===== config.mk =====
export PLATFORM = asap7
export DESIGN_NAME = rng_share_arbiter_flat
export DESIGN_NICKNAME = d
export VERILOG_FILES = /design/src/rtl/rng_share_if.sv /design/src/rtl/rng_share_arbiter.sv /design/src/flat_wrapper.sv
export SDC_FILE = /design/constraint.sdc
export NUM_CORES = 1
export LEC_CHECK = 0
export ABC_AREA = 1
export BUFFER_PORTS_ARGS = -buffer_cell BUFx2_ASAP7_75t_R
export CELL_PAD_IN_SITES_DETAIL_PLACEMENT = 2
export CELL_PAD_IN_SITES_GLOBAL_PLACEMENT = 2
export CORE_MARGIN = 0.5
export CORE_UTILIZATION = 35
export CORNER = TC
export DETAILED_ROUTE_END_ITERATION = 12
export PLACE_DENSITY_LB_ADDON = 0.1
export SLEW_MARGIN = 20
export SYNTH_ARGS = -nofsm -noshare
export SYNTH_HDL_FRONTEND = slang
export SYNTH_SLANG_ARGS = --single-unit

===== constraint.sdc =====
# times in ps, capacitances in fF
create_clock -name clk -period 360 [get_ports clk]
set_input_delay 72 -clock clk [delete_from_list [all_inputs] [get_ports clk]]
set_output_delay 72 -clock clk [all_outputs]
set_load 0.5 [all_outputs]

===== src/rtl/rng_share_if.sv =====
// rng_share_if: request/grant bundle between the random-word
// arbiter and its consumers.
interface rng_share_if #(
  parameter int NUM_REQ = 4,
  parameter int DATA_W  = 16
);
  logic [NUM_REQ-1:0] req;
  logic [NUM_REQ-1:0] ack;
  logic [DATA_W-1:0]  rnd_out;
  logic               busy;

  modport master (
    output req,
    input  ack,
    input  rnd_out,
    input  busy
  );

  modport slave (
    input  req,
    output ack,
    output rnd_out,
    output busy
  );
endinterface


===== src/rtl/rng_share_arbiter.sv =====
// rng_share_arbiter: round-robin sharing of one LFSR word with a gap.
// Optional macro RNG_SHARE_WHITEN_EN mixes in the last delivered word.
module rng_share_arbiter #(
  parameter int NUM_REQ = 4,
  parameter int DATA_W  = 16,
  parameter int MIN_GAP = 3
) (
  input  logic              clk,
  input  logic              rst_n,
  input  logic              en,
  input  logic [DATA_W-1:0] rnd_number,
  rng_share_if.slave        bus
);

  localparam int PW = $clog2(NUM_REQ);
  localparam int CW = 4;
  localparam logic [NUM_REQ-1:0] ONE = NUM_REQ'(1);

  typedef enum logic [1:0] {
    IDLE,
    GRANT,
    GAP
  } state_t;

  state_t             st_q, st_n;
  logic [CW-1:0]      cnt_q, cnt_n;
  logic [PW-1:0]      ptr_q, ptr_n;
  logic [PW-1:0]      win;
  logic               hit;
  logic [NUM_REQ-1:0] ack_q, ack_n;
  logic [DATA_W-1:0]  rnd_q, rnd_n;
  logic [DATA_W-1:0]  word;
  int                 idx;

`ifdef RNG_SHARE_WHITEN_EN
  // rnd_q always holds the last delivered word, so it doubles as prev_out
  assign word = rnd_number ^
    {rnd_q[DATA_W-6:0], rnd_q[DATA_W-1:DATA_W-5]};
`else
  assign word = rnd_number;
`endif

  // first set req bit searching upward from ptr+1 with wrap
  always_comb begin
    hit = 1'b0;
    win = '0;
    idx = 0;
    for (int i = 1; i <= NUM_REQ; i++) begin
      idx = int'(ptr_q) + i;
      if (idx >= NUM_REQ)
        idx = idx - NUM_REQ;
      if (!hit && bus.req[PW'(idx)]) begin
        hit = 1'b1;
        win = PW'(idx);
      end
    end
  end

  // next state; en=0 freezes everything except the ack pulse
  always_comb begin
    st_n  = st_q;
    cnt_n = cnt_q;
    ptr_n = ptr_q;
    ack_n = '0;
    rnd_n = rnd_q;
    unique case (st_q)
      IDLE: begin
        if (en && hit) begin
          ack_n = ONE << win;
          rnd_n = word;
          ptr_n = win;
          st_n  = GRANT;
        end
      end
      GRANT: begin
        if (en) begin
          if (MIN_GAP == 0) begin
            st_n = IDLE;
          end else begin
            cnt_n = CW'(MIN_GAP - 1);
            st_n  = GAP;
          end
        end
      end
      GAP: begin
        if (en) begin
          if (cnt_q == '0)
            st_n = IDLE;
          else
            cnt_n = cnt_q - CW'(1);
        end
      end
      default: st_n = IDLE;
    endcase
  end

  // state and output registers
  always_ff @(posedge clk or negedge rst_n) begin
    if (!rst_n) begin
      st_q  <= IDLE;
      cnt_q <= '0;
      ptr_q <= PW'(NUM_REQ - 1);
      ack_q <= '0;
      rnd_q <= '0;
    end else begin
      st_q  <= st_n;
      cnt_q <= cnt_n;
      ptr_q <= ptr_n;
      ack_q <= ack_n;
      rnd_q <= rnd_n;
    end
  end

  assign bus.ack     = ack_q;
  assign bus.rnd_out = rnd_q;
  assign bus.busy    = (st_q != IDLE);

  // grant pulses are one-hot and never back-to-back
  always_ff @(posedge clk) begin
    if (rst_n) begin
      assert ($onehot0(ack_q));
      assert (!((|ack_q) && (|ack_n)));
    end
  end

endmodule


===== src/flat_wrapper.sv =====
// flat-port wrapper written by rule: the top's interface ports become plain ports
module rng_share_arbiter_flat 
#(
  parameter int NUM_REQ = 4,
  parameter int DATA_W  = 16,
  parameter int MIN_GAP = 3
)
  (clk, rst_n, en, rnd_number, bus_req, bus_ack, bus_rnd_out, bus_busy);
  rng_share_if #(.NUM_REQ(NUM_REQ), .DATA_W(DATA_W)) bus_i ();
  input  logic clk;
  input  logic rst_n;
  input  logic en;
  input  logic [DATA_W-1:0] rnd_number;
  input wire logic [$bits(bus_i.req)-1:0] bus_req;
  output wire logic [$bits(bus_i.ack)-1:0] bus_ack;
  output wire logic [$bits(bus_i.rnd_out)-1:0] bus_rnd_out;
  output wire logic [$bits(bus_i.busy)-1:0] bus_busy;
  assign bus_i.req = bus_req;
  assign bus_ack = bus_i.ack;
  assign bus_rnd_out = bus_i.rnd_out;
  assign bus_busy = bus_i.busy;
  rng_share_arbiter #(.NUM_REQ(NUM_REQ), .DATA_W(DATA_W), .MIN_GAP(MIN_GAP)) u_core (.clk(clk), .rst_n(rst_n), .en(en), .rnd_number(rnd_number), .bus(bus_i));
endmodule

# == Word-level counts from Yosys, hierarchy flattened ==
# Index checks and enable logic that the tools add are counted.
# classes
n_addsub,9
n_lt_le_gt_ge,8
n_eq_ne,7
n_shift,1
mux,35
reduce_logical,14
# op_table
cell,count
$mux 2,12
$mux 4,5
$lt 2x4->1 const B,4
$mux 1,12
$ge 3x3->1 const B,3
$bmux 1 s2,4
$pmux 4 s2,1
$reduce_and 4->1,2
$sub 2x1->2 const B,4
$add 2x2->3 const B,2
$ne 2x2->1 const B,3
$pmux 2 s3,1
$add 2x3->4 const B,1
$ge 4x3->1 const B,1
$logic_and 1x1->1,4
$logic_not 4->1,1
$ne 2x1->1 const B,2
$reduce_bool 2->1,2
$shl 1x2->4 const A,1
$sub 4x1->4 const B,1
$add 2x1->3 const B,1
$logic_not 1->1,3
$eq 2x1->1 const B,1
$eq 2x2->1 const B,1
other kinds (2),2
# totals
register_bits,28
in_bits,23
out_inout_bits,21
word_cells,79

# == Longest topological paths before layout ==
# logic_depth
ltp_word,19
mapped_depth,10
mapped_depth_nobuf,10

# == Worst setup path before layout ==
# Ideal clock, no wire load.
# synth_path
path_type,register to register
from,reg u_core.ptr_q[0]
to,"reg u_core.ack_q[2], in the netlist u_core.bus.ack[2]"
setup_ps,23.0
arrival_time_ps,264.4
required_time_ps,337.0
path_slack_ps,72.5
path_stages_with_launch,10
path_buffers,1
period_less_slack_ps,287.5
cell_sequence,DFFASRHQNx1 -> INVx2 -> NAND2x1 -> AND2x2 -> NAND2x2 -> NOR2x2 -> NOR3x2 -> BUFx6f -> OAI21x1 -> NOR2x1
# synth_via
elab_chain_len,19
elab_cells_between_ends,46
classes_between,add/sub: 8; order compare: 4; shift: 1; mux: 26; reduce/logical: 7
# synth_rtl
element,line,rtl
"start, declared",rng_share_arbiter.sv:27,"logic [PW-1:0] ptr_q, ptr_n;"
"start signal, assigned",rng_share_arbiter.sv:102,ptr_q <= PW'(NUM_REQ - 1);
"start signal, assigned",rng_share_arbiter.sv:108,ptr_q <= ptr_n;
$add 2x1->3,rng_share_arbiter.sv:49,idx = int'(ptr_q) + i;
$ge 3x3->1 or $sub 2x1->2 (tied branches),"rng_share_arbiter.sv:50, rng_share_arbiter.sv:51",
$mux 2,rng_share_arbiter.sv:50,if (idx >= NUM_REQ)
$bmux 1 s2,rng_share_arbiter.sv:52,if (!hit && bus.req[PW'(idx)]) begin
$mux 1 (not written as such) (2 in series),rng_share_arbiter.sv:52,
$mux 1,rng_share_arbiter.sv:52,
$logic_not 1->1,rng_share_arbiter.sv:52,
$logic_and 1x1->1,rng_share_arbiter.sv:52,
(+3 left out),-,
$mux 1,rng_share_arbiter.sv:52,
$logic_not 1->1,rng_share_arbiter.sv:52,
$logic_and 1x1->1,rng_share_arbiter.sv:52,
$mux 2 or $mux 1 (tied branches),rng_share_arbiter.sv:52,
$shl 1x2->4 or $logic_and 1x1->1 (tied branches),"rng_share_arbiter.sv:69, rng_share_arbiter.sv:68",
$mux 4 (*),rng_share_arbiter.sv:68,if (en && hit) begin
$mux 4 (*),rng_share_arbiter.sv:66,unique case (st_q)
named net u_core.ack_n[2],rng_share_arbiter.sv:30,"logic [NUM_REQ-1:0] ack_q, ack_n;"
"end signal, assigned",rng_share_arbiter.sv:109,ack_q <= ack_n;
"end, declared",rng_share_arbiter.sv:30,
# The timed path passes the listed nets; every way through them passes the cells marked *. The select of a mux whose other input is x is not followed.
# A chain may end at the register's enable or synchronous reset.

# == Worst setup path in the final report ==
# layout_path
from,reg u_core.ptr_q[0]
to,"reg u_core.rnd_q[13], in the netlist u_core.bus.rnd_out[13]"
# layout_via
elab_chain_len,18
elab_cells_between_ends,40
classes_between,add/sub: 8; order compare: 4; mux: 20; reduce/logical: 8
# layout_rtl
element,line,rtl
$add 2x1->3,rng_share_arbiter.sv:49,
$ge 3x3->1 or $sub 2x1->2 (tied branches),"rng_share_arbiter.sv:50, rng_share_arbiter.sv:51",
$mux 2,rng_share_arbiter.sv:50,
$bmux 1 s2,rng_share_arbiter.sv:52,
$mux 1 (not written as such) (2 in series),rng_share_arbiter.sv:52,
$mux 1,rng_share_arbiter.sv:52,
$logic_not 1->1,rng_share_arbiter.sv:52,
$logic_and 1x1->1,rng_share_arbiter.sv:52,
$mux 1,rng_share_arbiter.sv:52,
$logic_not 1->1,rng_share_arbiter.sv:52,
$logic_and 1x1->1,rng_share_arbiter.sv:52,
$mux 1,rng_share_arbiter.sv:52,
$logic_not 1->1,rng_share_arbiter.sv:52,
$logic_and 1x1->1,rng_share_arbiter.sv:52,
$mux 1 (*),rng_share_arbiter.sv:52,
$logic_and 1x1->1 (*),rng_share_arbiter.sv:68,
$reduce_and 2->1 (no line) (*),-,
"end signal, assigned",rng_share_arbiter.sv:110,rnd_q <= rnd_n;
"end, declared",rng_share_arbiter.sv:31,"logic [DATA_W-1:0] rnd_q, rnd_n;"
# Every way passes the cells marked *; elsewhere a longest branch is shown, timed or not. The select of a mux whose other input is x is not followed.

==> flow_summary.yaml <==
run_status:
  outcome: "finished, final reports clean"
critical_path:
  crit_required_ps: 399
  critPathLaunchType: "register"
  crit_type: "reg -> reg"
  timing.rr.start: "u_core.ptr_q[0]$_DFFE_PN1P_"
  path_max_fanout: 25
  setup.worst_path.end: "u_core.bus.rnd_out[13]$_DFFE_PN0P_"
  rrSetupSlack_ps: 37
  critPathMaxStageDelay_ps: 74
  worstPathCellList: "BUFx3, OR2x2, NAND2x1, NAND2x2, NOR2x2, NOR3x2, BUFx6f, NOR2x1, AO21x1"
  critPathLaunch: "u_core.ptr_q[0]$_DFFE_PN1P_"
  worst_r2r_endpoint: "u_core.bus.rnd_out[13]$_DFFE_PN0P_"
  cpMaxStageDelayCell: "DFFASRHQNx1"
  cp.arrival_ps: 362
  r2r_cells: 9
  end_kind: "register"
sta:
  setup_viol: 0
  fin_crit_ps: 322.9
  worst_pin_slew_ps: 127.0
  finalSetupTns_ps: 0
  fmax_ghz: 3.097
  hold_violations: 0
  fin_skew_ps: 6.461
  rsz0062_at_grt: "no"
  max_slew_margin_pct: 60.30
  fin_crit_sh_pct: 89.68
  final_max_slew_viol_count: 0
drt:
  wirelength_um: 410
  detail_route.vias_per_cell: 5.176
  dr.first_iter.drc_count: 11
  antenna_left: 0
  drc_errors: 0
  wire_per_inst_um: 1.336
  firstDrtPassIters: 2
  via_count: 1589
pwr:
  leakage_nw: 17.24
  peakVddDrop_uv: 3503
  power.density_nw_per_um2: 17650
floorplanning:
  coreArea_um2: 66.48
  rows: 30
  pin_count: 44
  die_y_um: 9.252
  die_x_um: 9.252
  initial_core_util_pct: 35.85
  die_area_um2: 85.60
clock_network:
  cts_resized: 0
  clk_pin_slew_ps: 51
  ctsLongestPathBuffers: 2
  clk_latency_ps: 53
  cts-root-buf: "BUFx2"
  cts_setup_buffers: 0
  cts_hold_buf: 0
  numCtsBuffers: 3
  htree_levels: 1
  cts_tree: "built"
  clock_sinks: 28
logic_synthesis:
  synth.distinct_cells: 23
  synth-compound-area-share_pct: 15.05
  synth_fa_ha_area_share_pct: 0
  synth.avg_cell_area_um2: 0.1362
  synth_comb_area_leader: "simple AND/OR/NAND/NOR gates"
  yosys.area.top_type: "DFFASRHQNx1"
  ys_seq_area_share_pct: 44.53
  syn_area_um2: 23.84
  synth-xor-area-share_pct: 0.7339
  synth_simple_gate_area_share_pct: 29.48
  syn-instance-count: 175
  ys_ff_latch: 28
  yosys.area.top_type_share_pct: 44.53
  yosys_warnings: 1
  synth_area_leaders: "DFFASRHQNx1 (45%), NOR2x1 (12%), NAND2x1 (7.0%)"
global_route:
  grt_max_degree: 29
  grt-ovfl-total: 0
  first_global_vias: 1663
  grt_pass1_wl_um: 702
  grt_usage_pct: 6.341
finish:
  layout-drive-gt1-share_pct: 27.53
  final_common_cell: "BUFx2"
  seq_area_um2: 10.61
  nFillCells: 475
  area_growth_pct: 24.47
  most-common-layout-cells: "BUFx2 (46), INVx1 (32), NOR2x1 (32)"
  multi_input_area_um2: 10.79
  insertedDiodeCount: 0
  stdcell_area_um2: 29.67
  nets: 271
place:
  io_buffers: 43
  gp_congestion: 0.4973
  post-dp-hpwl_um: 332
  place_area_um2: 29.38
worst_hold_path:
  hp-class: "in -> reg"
flow_run:
  maxCapViolations: 0
-- cell type report --
cell class	count	share of cell area [%]
clock inverters	1	0.2457
inverters	36	5.504
clock buffers	3	0.7371
flip-flops and latches	28	35.77
well taps	60	5.897
tie cells	28	4.128
repair buffers	45	11.35
multi-input cells	106	36.36
-- through the flow --
step	utilization (%)	hold WS [ps]	power (mW)	setup WS [ps]	cells
global placement	44.19	56.83	0.4901	49.58	303
floorplan	-	45.33	0.4394	72.51	202
CTS	44.63	26.87	0.5305	38.02	307
global route	44.63	25.67	0.5520	21.25	307
finish	44.63	28.30	0.5236	37.14	307
detailed placement	44.19	56.97	0.4934	44.60	303
-- worst max-delay path, delay by kind of cell, from the launching register on --
family | cells | cell delay, ps
and+or+nand+nor | 6 | 127
buffers and inverters | 2 | 83
AOI/OAI and AO/OA | 1 | 18
DFF | 1 | 74
-- worst min-delay path by stage --
stage	from	to	slack [ps]	cells after the start
5_1_grt	rnd_number[10]	u_core.bus.rnd_out[10]$_DFFE_PN0P_	26	2
2_1_floorplan	rst_n	u_core.ptr_q[0]$_DFFE_PN1P_	45	0
6_report	rnd_number[3]	u_core.bus.rnd_out[3]$_DFFE_PN0P_	28	2
3_5_place_dp	u_core.cnt_q[2]$_DFFE_PN0P_	u_core.cnt_q[2]$_DFFE_PN0P_	57	1
3_3_place_gp	u_core.cnt_q[3]$_DFFE_PN0P_	u_core.cnt_q[3]$_DFFE_PN0P_	57	1
4_1_cts	rnd_number[4]	u_core.bus.rnd_out[4]$_DFFE_PN0P_	27	2
-- routing by layer --
metal	GRT usage [%]	wire length, um	part of all wire, %
M4	1.657	23	5.6
M3	12.05	190	46
M6	0	0	0
M7	0	0	0
M5	2.367	19	4.6
M2	15.08	177	43
-- where the power goes --
part / internal (mW) / switching (mW) / leakage (nW) / total, mW
Combinational: 0.132 / 0.177 / 12.3 / 0.309
Sequential: 0.143 / 0.0318 / 4.61 / 0.175
Clock: 0.00994 / 0.0290 / 0.281 / 0.0389
-- synthesized netlist by cell type --
cell type    instances
BUFx6f               1
NOR2x2               1
DFFASRHQNx1         28
NOR3x2               1
NOR3x1               2
NAND2x2              6
NAND2x1             19
NOR2x1              32
INVx2                4
AND2x2               4
XOR2x1               1
BUFx3                1
OAI21x1              8
AOI211x1             1
TIEHIx1              1
AO21x1              18
AO21x2               2
NAND3x1              2
INVx1               32
BUFx12f              2
OR2x2                1
AOI21x1              6
AND3x1               2
-- logic make-up (layout without fill, tap and decap cells) --
family                 count (synthesis)  after routing
AO/OA/AOI/OAI                         35             35
flip-flops                            28             28
buffers and inverters                 40             85
AND/OR/NAND/NOR                       70             70
XOR/XNOR                               1              1
other                                  1             28
-- flip-flops by register name, indices dropped and copies added (netlist names) --
| name | flops |
|---|---|
| u_core.cnt_q | 4 |
| u_core.bus.ack | 4 |
| u_core.ptr_q | 2 |
| u_core.bus.rnd_out | 16 |
| u_core.st_q | 2 |
No activity file was read; power rests on OpenSTA's default activity.
